Note: the PDK is modified. The flow below ran on ASAP7 with modified .lib files, in which the cells' delays, pin capacitances and power were randomly rescaled. The results are therefore not those of the original ASAP7. The other PDK files (.lef, .gds, wire RC) are unchanged.

## config.mk

```make
export PLATFORM = asap7
export DESIGN_NAME = sign_sum_diff_decoder
export DESIGN_NICKNAME = d
export VERILOG_FILES = /design/src/rtl/sign_sum_diff_decoder.sv
export SDC_FILE = /design/constraint.sdc
export NUM_CORES = 1
export LEC_CHECK = 0
export ABC_AREA = 1
export ABC_CLOCK_PERIOD_IN_PS = 380
export BC_NLDM_LIB_FILES = /design/modified/asap7sc7p5t_AO_RVT_FF_nldm_211120.lib /design/modified/asap7sc7p5t_INVBUF_RVT_FF_nldm_220122.lib /design/modified/asap7sc7p5t_OA_RVT_FF_nldm_211120.lib /design/modified/asap7sc7p5t_SIMPLE_RVT_FF_nldm_211120.lib /design/modified/asap7sc7p5t_SEQ_RVT_FF_nldm_220123.lib
export BUFFER_PORTS_ARGS = -buffer_cell BUFx2_ASAP7_75t_R
export CORE_ASPECT_RATIO = 1.25
export CORE_UTILIZATION = 45
export CORNER = BC
export DETAILED_ROUTE_END_ITERATION = 8
export PLACE_DENSITY = 0.71
export SLEW_MARGIN = 20
export SYNTH_ARGS = -nofsm -noshare
export SYNTH_HDL_FRONTEND = slang
export SYNTH_SLANG_ARGS = --single-unit
```

## constraint.sdc

```tcl
# times in ps, capacitances in fF
create_clock -name Clk -period 380 [get_ports Clk]
set_clock_uncertainty 5 [all_clocks]
set_input_delay 19 -clock Clk [delete_from_list [all_inputs] [get_ports Clk]]
set_output_delay 19 -clock Clk [all_outputs]
set_load 2 [all_outputs]
```

## src/rtl/sign_sum_diff_decoder.sv

```systemverilog
// Recovers signed operands A and B from a sum/difference word pair in two pipeline stages.
// Flag logic is built only when SIGN_SUM_DIFF_DECODER_ERR_EN is defined; otherwise the flags are tied to 0.
module sign_sum_diff_decoder #(
    parameter int INPUT_BIT_WIDTH = 8
) (
    input  logic                       Clk,
    input  logic                       Rst,
    input  logic [INPUT_BIT_WIDTH:0]   InputA,
    input  logic [INPUT_BIT_WIDTH:0]   InputB,
    input  logic                       AddSubMode,
    input  logic                       InValid,
    output logic                       InReady,
    output logic [INPUT_BIT_WIDTH-1:0] ResultA,
    output logic [INPUT_BIT_WIDTH-1:0] ResultB,
    output logic                       ErrParity,
    output logic                       ErrOverflow,
    output logic                       OutValid,
    input  logic                       OutReady
);
    localparam int W = INPUT_BIT_WIDTH;

    logic         s1_valid_q, s1_valid_d;
    logic [W+1:0] s1_add_q, s1_add_d;
    logic [W+1:0] s1_sub_q, s1_sub_d;
    logic         s2_valid_q, s2_valid_d;
    logic [W-1:0] res_a_q, res_a_d;
    logic [W-1:0] res_b_q, res_b_d;

    logic [W:0]   sum_w, diff_w;
    logic [W+1:0] sum_x, diff_x;
    logic [W:0]   shift_a, shift_b;
    logic         s2_ready, s1_adv, in_fire;

    always_comb begin
        s2_ready = !s2_valid_q || OutReady;
        s1_adv   = s1_valid_q && s2_ready;
        InReady  = !Rst && (!s1_valid_q || s2_ready);
        in_fire  = InValid && InReady;
    end

    // Stage 1: full-width sum and difference, sign-extended to avoid overflow
    always_comb begin
        sum_w      = AddSubMode ? InputA : InputB;
        diff_w     = AddSubMode ? InputB : InputA;
        sum_x      = {sum_w[W], sum_w};
        diff_x     = {diff_w[W], diff_w};
        s1_add_d   = s1_add_q;
        s1_sub_d   = s1_sub_q;
        if (in_fire) begin
            s1_add_d = sum_x + diff_x;
            s1_sub_d = sum_x - diff_x;
        end
        s1_valid_d = in_fire || (s1_valid_q && !s1_adv);
    end

    // Stage 2: arithmetic shift right by one (floor divide), then truncate
    always_comb begin
        shift_a    = s1_add_q[W+1:1];
        shift_b    = s1_sub_q[W+1:1];
        res_a_d    = res_a_q;
        res_b_d    = res_b_q;
        if (s1_adv) begin
            res_a_d = shift_a[W-1:0];
            res_b_d = shift_b[W-1:0];
        end
        s2_valid_d = s2_ready ? s1_valid_q : s2_valid_q;
    end

    always_ff @(posedge Clk) begin
        if (Rst) begin
            s1_valid_q <= 1'b0;
            s1_add_q   <= '0;
            s1_sub_q   <= '0;
            s2_valid_q <= 1'b0;
            res_a_q    <= '0;
            res_b_q    <= '0;
        end else begin
            s1_valid_q <= s1_valid_d;
            s1_add_q   <= s1_add_d;
            s1_sub_q   <= s1_sub_d;
            s2_valid_q <= s2_valid_d;
            res_a_q    <= res_a_d;
            res_b_q    <= res_b_d;
        end
    end

`ifdef SIGN_SUM_DIFF_DECODER_ERR_EN
    logic s1_par_q, s1_par_d;
    logic err_par_q, err_par_d;
    logic err_ovf_q, err_ovf_d;
    logic unused_lsb;

    assign unused_lsb = ^{s1_add_q[0], s1_sub_q[0]};

    always_comb begin
        s1_par_d  = s1_par_q;
        err_par_d = err_par_q;
        err_ovf_d = err_ovf_q;
        if (in_fire) begin
            s1_par_d = sum_w[0] ^ diff_w[0];
        end
        if (s1_adv) begin
            err_par_d = s1_par_q;
            err_ovf_d = (shift_a[W] ^ shift_a[W-1]) |
                        (shift_b[W] ^ shift_b[W-1]);
        end
    end

    always_ff @(posedge Clk) begin
        if (Rst) begin
            s1_par_q  <= 1'b0;
            err_par_q <= 1'b0;
            err_ovf_q <= 1'b0;
        end else begin
            s1_par_q  <= s1_par_d;
            err_par_q <= err_par_d;
            err_ovf_q <= err_ovf_d;
        end
    end

    assign ErrParity   = err_par_q;
    assign ErrOverflow = err_ovf_q;
`else
    logic unused_bits;

    assign unused_bits = ^{s1_add_q[0], s1_sub_q[0],
                           shift_a[W], shift_b[W]};

    assign ErrParity   = 1'b0;
    assign ErrOverflow = 1'b0;
`endif

    assign OutValid = s2_valid_q;
    assign ResultA  = res_a_q;
    assign ResultB  = res_b_q;

endmodule

```

## asap7_excerpts/config.mk

```make
# Excerpt of asap7/config.mk
# The design's config.mk overrides what is set with ?=.
export DONT_USE_CELLS          = *x1p*_ASAP7* *xp*_ASAP7*
export DONT_USE_CELLS          += SDF* ICG*
export PLACE_DENSITY ?= 0.60
export MIN_ROUTING_LAYER       ?= M2
export MIN_CLK_ROUTING_LAYER   ?= M4
export MAX_ROUTING_LAYER       ?= M7
```

## asap7_excerpts/tech.lef

```lef
# Excerpt of asap7/lef/asap7_tech_1x_201209.lef
LAYER M2
  TYPE ROUTING ;
  DIRECTION HORIZONTAL ;
  WIDTH 0.018 ;
  PITCH 0.045 0.036 ;
END M2
LAYER M3
  TYPE ROUTING ;
  DIRECTION VERTICAL ;
  PITCH 0.036 ;
  WIDTH 0.018 ;
END M3
LAYER M4
  TYPE ROUTING ;
  DIRECTION HORIZONTAL ;
  PITCH 0.048 ;
  WIDTH 0.024 ;
END M4
LAYER M5
  TYPE ROUTING ;
  DIRECTION VERTICAL ;
  PITCH 0.048 ;
  WIDTH 0.024 ;
END M5
LAYER M6
  TYPE ROUTING ;
  DIRECTION HORIZONTAL ;
  PITCH 0.064 ;
  WIDTH 0.032 ;
END M6
LAYER M7
  TYPE ROUTING ;
  DIRECTION VERTICAL ;
  PITCH 0.064 ;
  WIDTH 0.032 ;
  TYPE ROUTING ;
  DIRECTION VERTICAL ;
END M7
# Excerpt of asap7/lef/asap7sc7p5t_28_R_1x_220121a.lef
SITE asap7sc7p5t
  CLASS CORE ;
  SIZE 0.054 BY 0.270 ;
END asap7sc7p5t
```

## asap7_excerpts/setRC.tcl

```tcl
# Excerpt of asap7/setRC.tcl
# Resistance in kohm and capacitance in fF, per um of wire. Final timing uses extracted values instead.
set_layer_rc -layer M2 -resistance 4.62311E-02 -capacitance 1.84542E-01
set_layer_rc -layer M3 -resistance 3.63251E-02 -capacitance 1.53955E-01
set_layer_rc -layer M4 -resistance 2.03083E-02 -capacitance 1.89434E-01
set_layer_rc -layer M5 -resistance 1.93005E-02 -capacitance 1.71593E-01
set_layer_rc -layer M6 -resistance 1.18619E-02 -capacitance 1.76146E-01
set_layer_rc -layer M7 -resistance 1.25311E-02 -capacitance 1.47030E-01
set_wire_rc -signal -resistance 3.23151E-02 -capacitance 1.73323E-01
set_wire_rc -clock -resistance 5.13971E-02 -capacitance 1.44549E-01
```

## asap7_excerpts/modified/cells.lib

```liberty
/* modified .lib (not the original values) */
/* Excerpt of the modified library that the flow read. Cells: for some kinds of gate, the type with
   the most total area after synthesis (run 1). It also covers part of the worst setup path after
   layout (run 1). Delay tables are given for some arcs of that path, cut to the rows and columns
   near its slews and loads. The other tables are samples, cut to their first index points. Units
   and nominal conditions, the same in each file, are given once. Other cells, attributes and tables
   are omitted. */
/* /design/modified/asap7sc7p5t_AO_RVT_FF_nldm_211120.lib (modified) */
library (asap7sc7p5t_AO_RVT_FF_nldm_211120) {
  delay_model : table_lookup;
  capacitive_load_unit (1,ff);
  leakage_power_unit : "1pW";
  time_unit : "1ps";
  voltage_unit : "1V";
  nom_voltage : 0.77;
  lu_table_template (delay_template_7x7_x1) {
    variable_1 : input_net_transition;
    variable_2 : total_output_net_capacitance;
  }
  power_lut_template (power_template_7x7_x1) {
    variable_1 : input_transition_time;
    variable_2 : total_output_net_capacitance;
  }
  cell (AOI21x1_ASAP7_75t_R) {
    area : 0.11664;
    leakage_power () {
      value : 87.256;
    }
    pin (Y) {
      direction : output;
      function : "(!A1 * !B) + (!A2 * !B)";
      max_capacitance : 23.04;
      timing () {
        related_pin : "A1";
        timing_sense : negative_unate;
        timing_type : combinational;
        cell_rise (delay_template_7x7_x1) {
          index_1 ("5, 10");
          index_2 ("0.36, 0.72, 1.44");
          values ( \
            "3.75993, 4.41275, 5.65661", \
            "4.35226, 5.078, 6.34341" \
          );
        }
      }
      internal_power () {
        related_pin : "B";
        when : "(!A1 * !A2)";
        rise_power (power_template_7x7_x1) {
          index_1 ("5, 10, 20");
          index_2 ("0.36, 0.72, 1.44");
          values ( \
            "0.311808, 0.316399, 0.32117", \
            "0.306561, 0.309108, 0.3136", \
            "0.310636, 0.311547, 0.313182" \
          );
        }
      }
    }
    pin (A1) {
      direction : input;
      capacitance : 1.21499;
    }
    pin (A2) {
      direction : input;
      capacitance : 1.06797;
    }
    pin (B) {
      direction : input;
      capacitance : 1.21679;
    }
  }
}
/* /design/modified/asap7sc7p5t_INVBUF_RVT_FF_nldm_220122.lib (modified) */
library (asap7sc7p5t_INVBUF_RVT_FF_nldm_211120) {
  lu_table_template (delay_template_7x7_x1) {
    variable_1 : input_net_transition;
    variable_2 : total_output_net_capacitance;
  }
  power_lut_template (power_template_7x7_x1) {
    variable_1 : input_transition_time;
    variable_2 : total_output_net_capacitance;
  }
  cell (BUFx6f_ASAP7_75t_R) {
    area : 0.1458;
    leakage_power () {
      value : 208.744;
    }
    pin (Y) {
      direction : output;
      function : "A";
      max_capacitance : 184.32;
      timing () {
        related_pin : "A";
        timing_sense : positive_unate;
        timing_type : combinational;
        cell_rise (delay_template_7x7_x1) {
          index_1 ("5, 10");
          index_2 ("2.88, 5.76, 11.52");
          values ( \
            "6.37237, 7.34063, 9.01501", \
            "7.27046, 8.23382, 9.89366" \
          );
        }
      }
    }
    pin (A) {
      direction : input;
      capacitance : 1.31983;
    }
  }
  cell (INVx1_ASAP7_75t_R) {
    area : 0.04374;
    leakage_power () {
      value : 27.0714;
    }
    pin (Y) {
      direction : output;
      function : "!A";
      max_capacitance : 46.08;
      timing () {
        related_pin : "A";
        timing_sense : negative_unate;
        timing_type : combinational;
        cell_rise (delay_template_7x7_x1) {
          index_1 ("5, 10");
          index_2 ("0.72, 1.44, 2.88");
          values ( \
            "3.50068, 4.83177, 7.43825", \
            "4.49689, 5.96524, 8.55998" \
          );
        }
      }
      internal_power () {
        related_pin : "A";
        rise_power (power_template_7x7_x1) {
          index_1 ("5, 10, 20");
          index_2 ("0.72, 1.44");
          values ( \
            "0.21856, 0.225096", \
            "0.210435, 0.214369", \
            "0.213273, 0.21481" \
          );
        }
      }
    }
    pin (A) {
      direction : input;
      capacitance : 0.861482;
    }
  }
}
/* /design/modified/asap7sc7p5t_OA_RVT_FF_nldm_211120.lib (modified) */
library (asap7sc7p5t_OA_RVT_FF_nldm_211120) {
  lu_table_template (delay_template_7x7_x1) {
    variable_1 : input_net_transition;
    variable_2 : total_output_net_capacitance;
  }
  cell (OA211x2_ASAP7_75t_R) {
    area : 0.11664;
    leakage_power () {
      value : 130.745;
    }
    pin (Y) {
      direction : output;
      function : "(A1 * B * C) + (A2 * B * C)";
      max_capacitance : 92.16;
      timing () {
        related_pin : "A2";
        timing_sense : positive_unate;
        timing_type : combinational;
        cell_rise (delay_template_7x7_x1) {
          index_1 ("80, 160");
          index_2 ("1.44, 2.88, 5.76");
          values ( \
            "23.4878, 25.6113, 29.0548", \
            "28.4066, 30.6323, 34.1826" \
          );
        }
      }
    }
    pin (A1) {
      direction : input;
      capacitance : 0.698104;
    }
    pin (A2) {
      direction : input;
      capacitance : 0.735841;
    }
    pin (B) {
      direction : input;
      capacitance : 0.563752;
    }
    pin (C) {
      direction : input;
      capacitance : 0.576967;
    }
  }
  cell (OAI21x1_ASAP7_75t_R) {
    area : 0.11664;
    pin (Y) {
      direction : output;
      function : "(!A1 * !A2) + (!B)";
      max_capacitance : 46.08;
      timing () {
        related_pin : "A1";
        timing_sense : negative_unate;
        timing_type : combinational;
        cell_rise (delay_template_7x7_x1) {
          index_1 ("20, 40");
          index_2 ("23.04, 46.08");
          values ( \
            "49.6282, 91.6286", \
            "54.2478, 96.2892" \
          );
        }
      }
    }
    pin (A1) {
      direction : input;
      capacitance : 1.59858;
    }
    pin (A2) {
      direction : input;
      capacitance : 1.39181;
    }
    pin (B) {
      direction : input;
      capacitance : 1.77877;
    }
  }
}
/* /design/modified/asap7sc7p5t_SIMPLE_RVT_FF_nldm_211120.lib (modified) */
library (asap7sc7p5t_SIMPLE_RVT_FF_nldm_250407) {
  lu_table_template (delay_template_7x7) {
    variable_1 : input_net_transition;
    variable_2 : total_output_net_capacitance;
  }
  cell (AND3x1_ASAP7_75t_R) {
    area : 0.08748;
    cell_leakage_power : 54.81;
    leakage_power () {
      value : 54.81;
    }
    pin (Y) {
      direction : output;
      function : "(A * B * C)";
      max_capacitance : 46.08;
      timing () {
        related_pin : "A";
        timing_sense : positive_unate;
        timing_type : combinational;
        cell_rise (delay_template_7x7) {
          index_1 ("5, 10");
          index_2 ("0.72, 1.44, 2.88");
          values ( \
            "16.6758, 19.386, 24.0139", \
            "18.0052, 20.7004, 25.3211" \
          );
        }
      }
    }
    pin (A) {
      direction : input;
      capacitance : 0.56839;
    }
    pin (B) {
      direction : input;
      capacitance : 0.532829;
    }
    pin (C) {
      direction : input;
      capacitance : 0.561513;
    }
  }
  cell (FAx1_ASAP7_75t_R) {
    area : 0.20412;
    cell_leakage_power : 133.796;
    leakage_power () {
      value : 133.796;
    }
    pin (CON) {
      direction : output;
      function : "(!A * !B) + (!A * !CI) + (!B * !CI)";
      max_capacitance : 46.08;
      timing () {
        related_pin : "A";
        timing_sense : negative_unate;
        timing_type : combinational;
        cell_rise (delay_template_7x7) {
          index_1 ("5, 10, 20");
          index_2 ("0.72, 1.44, 2.88");
          values ( \
            "14.6079, 18.539, 26.3148", \
            "16.0164, 19.9607, 27.7596", \
            "18.5929, 22.537, 30.3555" \
          );
        }
      }
    }
    pin (SN) {
      direction : output;
      function : "(A * B * !CI) + (A * !B * CI) + (!A * B * CI) + (!A * !B * !CI)";
      max_capacitance : 46.08;
    }
    pin (A) {
      direction : input;
      capacitance : 1.69592;
    }
    pin (B) {
      direction : input;
      capacitance : 1.86084;
    }
    pin (CI) {
      direction : input;
      capacitance : 1.37057;
    }
  }
  cell (NAND2x1_ASAP7_75t_R) {
    area : 0.08748;
    cell_leakage_power : 100.041;
    leakage_power () {
      value : 100.041;
    }
    pin (Y) {
      direction : output;
      function : "(!A) + (!B)";
      max_capacitance : 46.08;
      timing () {
        related_pin : "A";
        timing_sense : negative_unate;
        timing_type : combinational;
        cell_rise (delay_template_7x7) {
          index_1 ("5, 10, 20");
          index_2 ("0.72, 1.44, 2.88");
          values ( \
            "6.2815, 7.90333, 11.0559", \
            "7.60912, 9.24064, 12.4147", \
            "9.95838, 11.8996, 15.1988" \
          );
        }
      }
    }
    pin (A) {
      direction : input;
      capacitance : 0.960292;
    }
    pin (B) {
      direction : input;
      capacitance : 0.961689;
    }
  }
  cell (NOR2x1_ASAP7_75t_R) {
    area : 0.08748;
    cell_leakage_power : 35.3221;
    leakage_power () {
      value : 35.3221;
    }
    pin (Y) {
      direction : output;
      function : "(!A * !B)";
      max_capacitance : 46.08;
      timing () {
        related_pin : "A";
        timing_sense : negative_unate;
        timing_type : combinational;
        cell_rise (delay_template_7x7) {
          index_1 ("5, 10, 20");
          index_2 ("0.72, 1.44, 2.88");
          values ( \
            "5.56019, 7.10824, 10.136", \
            "6.55892, 8.15638, 11.1993", \
            "7.8456, 9.75021, 13.1314" \
          );
        }
      }
    }
    pin (A) {
      direction : input;
      capacitance : 1.02407;
    }
    pin (B) {
      direction : input;
      capacitance : 1.03794;
    }
  }
  cell (OR2x2_ASAP7_75t_R) {
    area : 0.08748;
    cell_leakage_power : 83.3032;
    leakage_power () {
      value : 83.3032;
    }
    pin (Y) {
      direction : output;
      function : "(A) + (B)";
      max_capacitance : 92.16;
      timing () {
        related_pin : "A";
        timing_sense : positive_unate;
        timing_type : combinational;
        cell_rise (delay_template_7x7) {
          index_1 ("5, 10");
          index_2 ("1.44, 2.88");
          values ( \
            "8.28455, 9.65062", \
            "9.18975, 10.5523" \
          );
        }
      }
    }
    pin (A) {
      direction : input;
      capacitance : 0.597084;
    }
    pin (B) {
      direction : input;
      capacitance : 0.594924;
    }
  }
  cell (TIELOx1_ASAP7_75t_R) {
    area : 0.04374;
    cell_leakage_power : 1.1918;
    leakage_power () {
      value : 1.1918;
    }
    pin (L) {
      direction : output;
      function : "0";
    }
  }
  cell (XOR2x2_ASAP7_75t_R) {
    area : 0.16038;
    cell_leakage_power : 135.639;
    leakage_power () {
      value : 135.639;
    }
    pin (Y) {
      direction : output;
      function : "(A * !B) + (!A * B)";
      max_capacitance : 92.16;
      timing () {
        related_pin : "A";
        timing_sense : non_unate;
        timing_type : combinational;
        cell_rise (delay_template_7x7) {
          index_1 ("5, 10, 20");
          index_2 ("1.44, 2.88");
          values ( \
            "16.4296, 18.2684", \
            "17.4733, 19.315", \
            "19.2883, 21.1315" \
          );
        }
      }
    }
    pin (A) {
      direction : input;
      capacitance : 1.0257;
    }
    pin (B) {
      direction : input;
      capacitance : 1.11419;
    }
  }
}
/* /design/modified/asap7sc7p5t_SEQ_RVT_FF_nldm_220123.lib (modified) */
library (asap7sc7p5t_SEQ_RVT_FF_nldm_220123) {
  lu_table_template (delay_template_7x7) {
    variable_1 : input_net_transition;
    variable_2 : total_output_net_capacitance;
  }
  power_lut_template (passive_power_template_7x1) {
    variable_1 : input_transition_time;
  }
  cell (DFFHQNx1_ASAP7_75t_R) {
    area : 0.2916;
    leakage_power () {
      value : 161.247;
    }
    pin (QN) {
      direction : output;
      function : "IQN";
      max_capacitance : 46.08;
      timing () {
        related_pin : "CLK";
        timing_sense : non_unate;
        timing_type : rising_edge;
        cell_fall (delay_template_7x7) {
          index_1 ("10, 20, 40");
          index_2 ("1.44, 2.88, 5.76");
          values ( \
            "29.8537, 34.476, 41.5632", \
            "32.0265, 36.6439, 43.7334", \
            "35.1634, 39.7798, 46.8692" \
          );
        }
      }
    }
    pin (CLK) {
      direction : input;
      capacitance : 0.495909;
      internal_power () {
        when : "(!D * !QN)";
        fall_power (passive_power_template_7x1) {
          index_1 ("5, 10");
          values ( \
            "0.897824, 0.890577" \
          );
        }
      }
    }
    pin (D) {
      direction : input;
      capacitance : 0.590282;
    }
    ff (IQN,IQNN) {
      clocked_on : "CLK";
      next_state : "!D";
    }
  }
}
```

Results with the modified .lib:
Word level (Yosys, flattened, before mapping)
Cells that the tools add are included.
- register bits after elaboration: 36
- bits of input ports: 23
- output and inout bits: 20
- logic and storage cells: 21
- add/sub/neg operators: 2
- multiplexer cells: 2
- reductions and logical operators: 11
- operators by type and width (kind ; number):
    2-to-1 mux 9 bit ; 2
    adder 9 bit ; 1
    subtractor 9 bit ; 1
    logical AND 1 bit ; 4
    logical NOT 1 bit ; 4
    logical OR 1 bit ; 3

Depth between registers and ports, before layout
Gate-level depths: netlist (run 1).
- depth after elaboration: 6
- gate-level depth with buffers: 11
- mapped depth without buffers: 11

Least setup slack after synthesis (run 1)
OpenSTA, ideal clock, no wires.
- path kind: input -> register
- from: in InputB[0]
- to: reg s1_add_q[5]
- setup time: 11.7 ps
- arrival: 134.7 ps
- data required time: 363.3 ps
- setup slack: 228.6 ps
- stages on the path: 10
- path buffers: 0
- cells stage by stage: NAND2x1 > INVx1 > FAx1 > INVx1 > FAx1 > AOI21x1 > MAJx2 > XOR2x2 > AO21x1 > INVx2
- longest elaborated chain between the ends: 2
- elaborated cells between the ends (all ways): 3
- classes of those cells: 1 x add/sub; 2 x mux
- RTL lines (element ; RTL line ; source):
    start, declared ; 9 ; input logic [INPUT_BIT_WIDTH:0] InputB,
    2-to-1 mux 9 bit, on equally long branches ; 43, 44 ;
    adder 9 bit (*) ; 50 ; s1_add_d = sum_x + diff_x;
    end signal, assigned ; 72 ; s1_add_q <= '0;
    end signal, assigned ; 79 ; s1_add_q <= s1_add_d;
    end, declared ; 23 ; logic [W+1:0] s1_add_q, s1_add_d;
Every way passes the cells marked *; elsewhere a longest branch is shown, timed or not.
A chain may end at the register's enable or synchronous reset.

Worst setup path after layout (run 1)
- from: reg s2_valid_q, in the netlist OutValid
- to: reg res_b_q[0], in the netlist ResultB[0]
- longest elaborated chain between the ends: 3
- RTL lines (element ; RTL line ; source):
    start, declared ; 25 ; logic s2_valid_q, s2_valid_d;
    start signal, assigned ; 81 ; s2_valid_q <= s2_valid_d;
    logical NOT 1 bit ; 35 ; s2_ready = !s2_valid_q || OutReady;
    logical OR 1 bit ; 35 ;
    logical AND 1 bit ; 36 ; s1_adv = s1_valid_q && s2_ready;
    end signal, assigned ; 83 ; res_b_q <= res_b_d;
    end, declared ; 27 ; logic [W-1:0] res_b_q, res_b_d;
Every way passes these cells.

Use of the excerpt's cells after synthesis (run 1)
- cells by type (cell ; number ; area of all instances (µm²)):
    DFFHQNx1 ; 34 ; 9.914
    AOI21x1 ; 42 ; 4.899
    INVx1 ; 70 ; 3.062
    NAND2x1 ; 32 ; 2.799
    OA211x2 ; 16 ; 1.866
    XOR2x2 ; 8 ; 1.283
    OAI21x1 ; 10 ; 1.166
    NOR2x1 ; 9 ; 0.787
    BUFx6f ; 5 ; 0.729
    OR2x2 ; 6 ; 0.525
    FAx1 ; 2 ; 0.408
    AND3x1 ; 1 ; 0.087
    TIELOx1 ; 1 ; 0.044
    types not in the excerpt (16) ; 65 ; 7.334
    total ; 301 ; 34.905

Worst setup path after layout (run 1), arc by arc
With extracted wires. A load is pins plus wire; the timer also models wire resistance, so a delay can differ from the table's value at that load.
- path kind: register -> register
- launch clock arrival: 20.5 ps
- arc by arc (cell ; arc ; edges ; input wire delay (ps) ; input transition (ps) ; output load (fF) ; arc delay (ps) ; output arrival (ps)):
    DFFHQNx1 ; CLK -> QN ; rise -> fall ; 0.0 ; 12.8 ; 4.63 ; 39.2 ; 59.7
    OAI21x1 ; A1 -> Y ; fall -> rise ; 0.3 ; 27.8 ; 30.90 ; 63.5 ; 123.5
    OA211x2 ; A2 -> Y ; rise -> rise ; 5.9 ; 139.7 ; 0.69 ; 26.0 ; 155.4
- arrival: 155.4 ps
- data required time: 389.3 ps
- setup slack: 233.9 ps

Results with the modified .lib:
==> flow_summary.yaml, run 1 <==
setup_path:
  max_stage_delay_ps: 63
  crit_type: "reg2reg"
  crit_start: "OutValid"
  r2r_start: "OutValid"
  r2r_end: "ResultB[0]"
  end_kind: "flop"
  start_kind: "flop"
  critPathTopFamily: "compound AO/OA/AOI/OAI gates"
  arrival_ps: 155
  worstPathCellList: "OAI21x1, OA211x2"
  worst-path-buf-inv: 0
  path_max_fanout: 32
  worst_ep_required_time_ps: 389
  endpoint: "ResultB[0]"
  cp_num_cells: 2
  crit_slowest_cell: "OAI21x1"
  r2r_cells: 2
  ff2ff_setup_slack_ps: 234
floorplanning:
  num_rows: 36
  core_um2: 76.1
  ios: 43
  die-area_um2: 117
  dieWidth_um: 9.88
  die_h_um: 11.8
  start_util_pct: 45.9
power:
  power_density_mw_per_mm2: 11700
  power.total_uw: 462
  p_leak_nw: 23.0
  max-vdd-ir-drop_uv: 2530
placed_design:
  routabilityCongestion: 0.507
  hpwl_um: 428
  port_buffers: 40
global_route:
  top_usage_layer: "M2"
  grt_pass1_vias: 2186
  gr-usage-m2_pct: 12.3
  grt_util_m4_pct: 1.94
  grt_pass1_wl_um: 901
  grt_max_degree: 33
  overflow: 0
  grt_util_all_layers_pct: 5.83
  grtUsagem3_pct: 11.9
final_layout:
  fillCellCount: 451
  ff_latch_area_um2: 9.91
  antenna_cells: 0
  area_growth_pct: 13.3
  nNetsFinal: 362
  multiInputGateArea_um2: 20.0
  drive_gt1_share_pct: 32.6
drt:
  first_iter_violations: 13
  firstDrtPassIters: 4
  wl_um: 503
  postRouteAntennaNets: 0
  wl_per_cell_um: 1.23
  vias_per_cell: 5.47
  drc: 0
  dr_total_vias: 2239
sta:
  max_clock_freq_ghz: 6.85
  fin_crit_ps: 146
  period_share_pct: 38.4
  hold_ws_ps: 2.43
  relSlewSlack_pct: 56.3
  fin_setup_tns_ps: 0
  rsz0062_at_grt: "false"
  setup_viol: 0
  maxSlewViolCount: 0
  worst-slew-pin-transition_ps: 140
  hold_viol: 0
flow_run:
  maxCapViolCount: 0
clock_network:
  post-cts-setup-buffer-count: 0
  path_clk_slew_ps: 13
  cts_sinks: 34
  cts_root_buf: "BUFx2"
  cts_tree: "built"
  post_cts_resized: 0
  cts_buffers: 5
  clk_path_buf_depth: 2
  insertion_delay_ps: 21
  h-tree-depth: 2
  cts-hold-fix-buffers: 0
synthesis:
  ys_seq_area_share_pct: 28.4
  synth_area_um2: 34.9
  syn_inst: 301
  netlist.area_leader.share_pct: 28.4
  syn_avg_cell_area_um2: 0.116
  ys_warn_count: 1
  synth_seq_cells: 34
  yosysTopAreaCell: "DFFHQNx1"
  ys_types: 29
  synth_area_leaders: "DFFHQNx1 28%, AOI21x1 14%, INVx1 8.8%, NAND2x1 8.0%, OA211x2 5.3%"
worst_hold_path:
  hold_class: "in2reg"
  holdPathStages: 2
status:
  outcome: "complete, no violations"
## how the worst min path moves through the flow
stage	to	startpoint	slack, ps
floorplan	s1_add_q[3]	InValid	16
global placement	s1_add_q[3]	InValid	25
detailed placement	s1_add_q[3]	InValid	25
CTS	s1_add_q[3]	InValid	2
global route	s1_add_q[3]	InValid	1
finish	s1_add_q[3]	InValid	2
## Yosys cell counts
| cell type | number |
|---|---|
| AND3x1 | 1 |
| AO21x1 | 11 |
| AO32x1 | 3 |
| AOI211x1 | 1 |
| AOI21x1 | 42 |
| AOI22x1 | 2 |
| BUFx2 | 7 |
| BUFx6f | 5 |
| DFFHQNx1 | 34 |
| FAx1 | 2 |
| INVx1 | 70 |
| INVx2 | 9 |
| INVx3 | 1 |
| MAJx2 | 3 |
| NAND2x1 | 32 |
| NAND2x2 | 3 |
| NAND3x1 | 1 |
| NOR2x1 | 9 |
| NOR2x2 | 5 |
| NOR3x1 | 1 |
| OA211x2 | 16 |
| OA21x2 | 7 |
| OAI21x1 | 10 |
| OR2x2 | 6 |
| TIELOx1 | 1 |
| XNOR2x1 | 1 |
| XNOR2x2 | 5 |
| XOR2x1 | 5 |
| XOR2x2 | 8 |
## logic make-up (layout without fill, tap and decap cells)
kind of cell	Yosys count	count (layout)	synth area share, %
AO/OA/AOI/OAI	92	92	29.9
adder cells (fa/ha/maj)	5	5	2.30
other	1	2	0.125
XOR/XNOR	19	19	8.98
AND/OR/NAND/NOR	58	58	16.3
buffers and inverters	92	127	14.0
flip-flops	34	34	28.4
## per-layer routing
| layer | vias to the layer above | wire (um) |
|---|---|---|
| M2 | 1154 | 206 |
| M4 | 18 | 33 |
| M3 | 77 | 241 |
| M1 | 990 | - |
| M5 | 0 | 21 |
| M6 | 0 | 0 |
| M7 | - | 0 |
## cells in the final DEF (no fill, tap or decap), drive strengths merged
master  instances
AND3            1
NAND3           1
XNOR2           6
XOR2           13
DFFHQN         34
AOI22           2
OA21            7
FA              2
NAND2          35
OAI21          10
AO21           11
INV            80
BUF            47
AOI21          42
OR2             6
AOI211          1
OA211          16
MAJ             3
NOR3            1
AO32            3
TIELO           2
NOR2           14
## layout make-up
type	count	area share [%]
tie cells	2	0.221
clock buffers	7	2.10
inverters	80	9.25
repair buffers	40	7.37
well taps	72	5.31
flip-flops and latches	34	25.1
multi-input cells	174	50.7
## through the flow
stage | instances | setup slack [ps] | instance area, um2 | utilization, %
floorplan | 302 | 229 | 34.9 | -
global placement | 402 | 214 | 38.7 | 50.9
detailed placement | 402 | 214 | 38.7 | 50.9
CTS | 409 | 235 | 39.6 | 52.0
global route | 409 | 229 | 39.6 | 52.0
finish | 409 | 234 | 39.6 | 52.0
## state kept, by name, indices dropped and copies added, names as in the netlist
name and cells:
ResultB 8, ResultA 8, s1_valid_q 1, s1_add_q 8
s1_sub_q 8, OutValid 1
## where the power goes
group / total [mW] / internal, mW / switching [mW]
registers: 0.193 / 0.186 / 0.00713
logic: 0.154 / 0.0769 / 0.0766
clock network: 0.115 / 0.0724 / 0.0425
total: 0.462 / 0.335 / 0.126
No activity file was read; power rests on OpenSTA's default activity.
==> inputs of run 2 (changes only) <==
--- a/config.mk
+++ b/config.mk
@@ -6,7 +6,7 @@
 export NUM_CORES = 1
 export LEC_CHECK = 0
 export ABC_AREA = 1
-export ABC_CLOCK_PERIOD_IN_PS = 380
+export ABC_CLOCK_PERIOD_IN_PS = 140
 export BC_NLDM_LIB_FILES = /design/modified/asap7sc7p5t_AO_RVT_FF_nldm_211120.lib /design/modified/asap7sc7p5t_INVBUF_RVT_FF_nldm_220122.lib /design/modified/asap7sc7p5t_OA_RVT_FF_nldm_211120.lib /design/modified/asap7sc7p5t_SIMPLE_RVT_FF_nldm_211120.lib /design/modified/asap7sc7p5t_SEQ_RVT_FF_nldm_220123.lib
 export BUFFER_PORTS_ARGS = -buffer_cell BUFx2_ASAP7_75t_R
 export CORE_ASPECT_RATIO = 1.25
==> constraint.sdc (replaced) <==
# times in ps, capacitances in fF
create_clock -name Clk -period 140 [get_ports Clk]
set_clock_uncertainty 5 [all_clocks]
set_input_delay 7 -clock Clk [delete_from_list [all_inputs] [get_ports Clk]]
set_output_delay 7 -clock Clk [all_outputs]
set_load 2 [all_outputs]
Results with the modified .lib:
==> flow_summary.yaml, run 2 (synthesis gave the netlist of run 1 again) <==
drt:
  wl_m2_um: 202
  drc: 0
  wl_m3_um: 259
  wl_m4_um: 34
  wl_per_cell_um: 1.21
  wl_um: 518
  dr_total_vias: 2338
  first_iter_violations: 17
  vias_per_cell: 5.45
  firstDrtPassIters: 2
  postRouteAntennaNets: 0
setup_path:
  start_kind: "flop"
  path_max_fanout: 9
  worstPathCellList: "NOR2x2, NAND2x1, INVx2, NOR2x2, NAND2x2, AND3x1, AOI21x1, INVx1"
  arrival_ps: 135
  max_stage_delay_ps: 35
  worst_ep_required_time_ps: 149
  crit_type: "reg2reg"
  crit_slowest_cell: "DFFHQNx1"
  end_kind: "flop"
  path_common_cell: "NOR2x2"
floorplanning:
  dieWidth_um: 9.88
  die_h_um: 11.8
  num_rows: 36
  start_util_pct: 45.9
  die-area_um2: 117
  ios: 43
  core_um2: 76.1
global_route:
  grt_pass1_wl_um: 913
  grt_pass1_vias: 2272
  grt_max_degree: 33
  overflow: 0
  grt_util_all_layers_pct: 5.81
sta:
  worst-slew-pin-transition_ps: 49.5
  fin_crit_ps: 126
  fin_ws_ps: 14.4
  hold_viol: 0
  relSlewSlack_pct: 84.5
  period_share_pct: 89.7
  setup_viol: 0
  max_clock_freq_ghz: 7.96
  rsz0062_at_grt: "false"
  maxSlewViolCount: 0
final_layout:
  area_growth_pct: 18.1
  finish.instance_area_um2: 41.2
  nNetsFinal: 381
  antenna_cells: 0
  fin_util_pct: 54.2
  final_common_cell: "INVx1"
  final_cell_mix: "70 x INVx1, 49 x BUFx2, 42 x AOI21x1"
  layout.cells.non_filler: 429
  drive_gt1_share_pct: 36.4
placed_design:
  port_buffers: 40
  place_area_um2: 40.0
  routabilityCongestion: 0.508
  dp_slack_ps: -10.2
  hpwl_um: 442
  placed_cells: 417
status:
  outcome: "complete, no violations"
clock_network:
  h-tree-depth: 2
  cts_root_buf: "BUFx2"
  cts_tree: "built"
  clk_path_buf_depth: 2
  cts_buffers: 5
  insertion_delay_ps: 20
  cts_sinks: 34
  path_clk_slew_ps: 13
flow_run:
  maxCapViolCount: 0
power:
  power_density_mw_per_mm2: 30900
  power.total_mw: 1.28
  p_leak_nw: 24.0
  max-vdd-ir-drop_uv: 7290
worst_hold_path:
  hold_class: "in2reg"
-- run 2: cell types whose count changed in the layout (fill, tap and decap cells not counted), sizes merged --
cell / before / now
BUF: 47 / 67
-- run 2: stage by stage --
step	TNS, ps	hold WS (ps)
floorplan	0	3.58
global placement	-13.0	13.1
detailed placement	-16.4	13.6
CTS	0	1.84
global route	0	1.83
finish	0	1.28
-- run 2: power by group --
part	internal, mW	total (mW)	switching [mW]
combinational	0.228	0.439	0.211
clock	0.196	0.312	0.115
sequential	0.505	0.524	0.0191
total	0.929	1.28	0.346
-- run 2: cell type report --
class | instances | area, um2
timing repair buffer | 59 | 4.52
inverter | 80 | 3.66
fill | 462 | 34.9
clock buffer | 8 | 0.889
multi-input combinational | 174 | 20.0
sequential | 34 | 9.91
tap | 72 | 2.10
tie | 2 | 0.0875
-- run 2: what timing repair did --
| action | in CTS | in global routing |
|---|---|---|
| gates resized for setup | 0 | 0 |
| hold buffers | 4 | 0 |
| endpoints found under the hold margin | 9 | 0 |
| setup buffers | 0 | 0 |
-- run 2: path summary, 6_finish.rpt --
kind / endpoint / start / slack, ps / cells past startpoint
setup / recovery: s1_add_q[7] / OutValid / 14 / 8
hold / removal: s1_add_q[1] / InputA[1] / 1 / 3
hold reg to reg: s1_sub_q[1] / s1_sub_q[1] / 26 / 2
setup reg to reg: s1_add_q[7] / OutValid / 14 / 8
-- run 2: worst max-delay path, delay by kind of cell, from the launching register on --
family / cells / cell delay (ps)
DFF: 1 / 35
AOI/OAI and AO/OA: 1 / 5
and+or+nand+nor: 5 / 64
buffers and inverters: 2 / 9
-- run 2: metal layers --
layer  share of wire (%)  GRT usage (%)
M2                    39           11.7
M3                    50           12.5
M4                   6.6           1.87
M5                   3.9           2.18
M6                     0              0
M7                     0              0
==> inputs of run 3 (changes only) <==
--- a/config.mk
+++ b/config.mk
@@ -5,7 +5,6 @@
 export SDC_FILE = /design/constraint.sdc
 export NUM_CORES = 1
 export LEC_CHECK = 0
-export ABC_AREA = 1
 export ABC_CLOCK_PERIOD_IN_PS = 140
 export BC_NLDM_LIB_FILES = /design/modified/asap7sc7p5t_AO_RVT_FF_nldm_211120.lib /design/modified/asap7sc7p5t_INVBUF_RVT_FF_nldm_220122.lib /design/modified/asap7sc7p5t_OA_RVT_FF_nldm_211120.lib /design/modified/asap7sc7p5t_SIMPLE_RVT_FF_nldm_211120.lib /design/modified/asap7sc7p5t_SEQ_RVT_FF_nldm_220123.lib
 export BUFFER_PORTS_ARGS = -buffer_cell BUFx2_ASAP7_75t_R
Results with the modified .lib:
==> flow_summary.yaml, run 3 <==
status:
  outcome: "complete, but fails checks"
  violations: "setup timing"
floorplanning:
  dieWidth_um: 9.83
  num_rows: 35
  ios: 43
  core_um2: 73.5
  die_h_um: 11.8
  die-area_um2: 116
  start_util_pct: 47.0
sta:
  maxSlewViolCount: 0
  fin_ws_ps: -20.5
  fin_setup_tns_ps: -20.5
  fin_crit_ps: 160
  max_clock_freq_ghz: 6.23
  period_share_pct: 115
  setup_viol: 1
  rsz0062_at_grt: "true"
  hold_viol: 0
  relSlewSlack_pct: 87.6
  worst-slew-pin-transition_ps: 39.8
final_layout:
  fillCellCount: 429
  multiInputGateArea_um2: 21.2
  area_growth_pct: 19.8
  nNetsFinal: 362
  ff_latch_area_um2: 9.91
  final_common_cell: "BUFx2"
  fin_util_pct: 56.3
  antenna_cells: 0
  final_cell_mix: "46 x BUFx2, 40 x INVx1, 34 x DFFHQNx1"
  drive_gt1_share_pct: 46.7
synthesis:
  syn_inst: 278
  synth_area_leaders: "DFFHQNx1 29%, OA211x2 7.8%, NAND2x1 5.8%, INVx1 5.1%, OAI21x1 4.4%"
  ys_top_cells_by_count: "40 x INVx1, 34 x DFFHQNx1, 23 x NAND2x1, 23 x OA211x2, 16 x OR3x1"
  netlist.area_leader.share_pct: 28.7
  async_reset_ff_share_pct: 0
  yosysTopAreaCell: "DFFHQNx1"
  yosysMostFrequentCell: "INVx1"
  syn_avg_cell_area_um2: 0.124
  synth_seq_cells: 34
  ys_warn_count: 1
  synthFlopType: "DFFHQNx1"
  ys_seq_area_share_pct: 28.7
  synth_area_um2: 34.5
  ys_types: 36
placed_design:
  hpwl_um: 470
  routabilityCongestion: 0.517
  port_buffers: 40
clock_network:
  path_clk_slew_ps: 11
  cts_root_buf: "BUFx2"
  insertion_delay_ps: 20
  clk_path_buf_depth: 2
  cts_tree: "built"
  cts_buffers: 5
  cts_sinks: 34
  h-tree-depth: 2
drt:
  drc: 0
  postRouteAntennaNets: 0
  wl_um: 549
  dr_total_vias: 2413
  firstDrtPassIters: 3
  wl_per_cell_um: 1.35
  vias_per_cell: 5.94
  first_iter_violations: 10
power:
  power_density_mw_per_mm2: 28100
  p_leak_nw: 25.6
  max-vdd-ir-drop_uv: 6110
  intPower_uw: 869
  p_sw_uw: 292
  p_seq_share_pct: 45.9
  clkPwrFrac_pct: 18.5
  power_frac_comb_pct: 35.6
  switching_share_pct: 25.2
setup_path:
  arrival_ps: 168
  crit_type: "in2reg"
  start_kind: "input pin"
  worst_ep_required_time_ps: 147
  path_max_fanout: 2
  end_kind: "flop"
flow_run:
  maxCapViolCount: 0
global_route:
  grt_util_all_layers_pct: 6.14
  top_usage_layer: "M3"
  gr-usage-m2_pct: 11.4
  grt_util_m4_pct: 1.59
  grt_pass1_vias: 2461
  grtUsagem3_pct: 14.0
  overflow: 0
  grt_max_degree: 23
  grt_pass1_wl_um: 958
worst_hold_path:
  hold_class: "in2reg"
run 3: changes by cell type after synthesis, sizes merged, moves of 6 or more:
cell / previous run / this run
OA211: 16 / 23
INV: 80 / 41
AOI21: 42 / 0
AND2: 0 / 16
XOR2: 13 / 6
AND3: 1 / 7
NAND2: 35 / 23
OR3: 0 / 17
BUF: 12 / 19
MAJ: 3 / 11
run 3: cell families after synthesis:
group                      share of synthesized area [%]
other                                              0.127
xor gates and xnor gates                            7.01
AOI/OAI and AO/OA                                   25.6
and+or+nand+nor                                     23.3
DFF                                                 28.7
buffers and inverters                               9.89
adders and majority gates                           5.37
run 3: worst max-delay path, stage by stage:
cell     delay [ps]
BUFx6f            5
AND2x4           13
FAx1             16
INVx1             9
FAx1             22
INVx1             6
MAJx2            19
MAJx2            20
MAJx2            21
OAI21x1           7
XOR2x2           14
OAI22x1           7
run 3: path summary, 6_finish.rpt:
path	from	slack [ps]	endpoint	cells past startpoint
max	InputB[0]	-20	s1_add_q[7]	12
min	InValid	2	s1_add_q[7]	4
max reg2reg	s1_valid_q	8	s1_sub_q[6]	5
min reg2reg	s1_add_q[7]	25	s1_add_q[7]	1
run 3: power by group through the flow:
stage               Combinational, mW  Clock (mW)  Sequential [mW]
floorplan                       0.322           0            0.545
global placement                0.404           0            0.545
detailed placement              0.407           0            0.545
CTS                             0.413       0.217            0.533
global route                    0.430       0.227            0.534
finish                          0.414       0.215            0.532
run 3: per-stage QoR:
step | power [mW] | setup slack [ps] | hold WS [ps] | instances | instance area, um2
2_1_floorplan | 0.867 | -37.9 | 3.94 | 279 | 34.6
3_3_place_gp | 0.949 | -47.8 | 13.7 | 395 | 40.3
3_5_place_dp | 0.953 | -49.0 | 14.0 | 395 | 40.3
4_1_cts | 1.16 | -20.6 | 1.78 | 405 | 41.2
5_1_grt | 1.19 | -25.1 | 1.45 | 406 | 41.3
6_report | 1.16 | -20.5 | 1.84 | 406 | 41.3
run 3: repair_timing:
action	CTS	global route
setup endpoints to repair	2	2
setup buffers	1	2
hold endpoints to repair	10	0
pin swaps	2	5
resized for setup	5	1
hold buffers	3	0
run 3: final cells by class:
cell class / instances / share of cell area [%]
Inverter: 41 / 4.37
Timing Repair Buffer: 70 / 13.9
Sequential cell: 34 / 24.0
Tap cell: 70 / 4.94
Clock buffer: 6 / 1.31
Tie cell: 2 / 0.212
Multi-Input combinational cell: 183 / 51.3
run 3: per-layer routing:
layer / wire length, um / share of wire, %
M2: 208 / 38
M6: 0 / 0
M4: 29 / 5.3
M7: 0 / 0
M5: 33 / 6.0
M3: 278 / 51
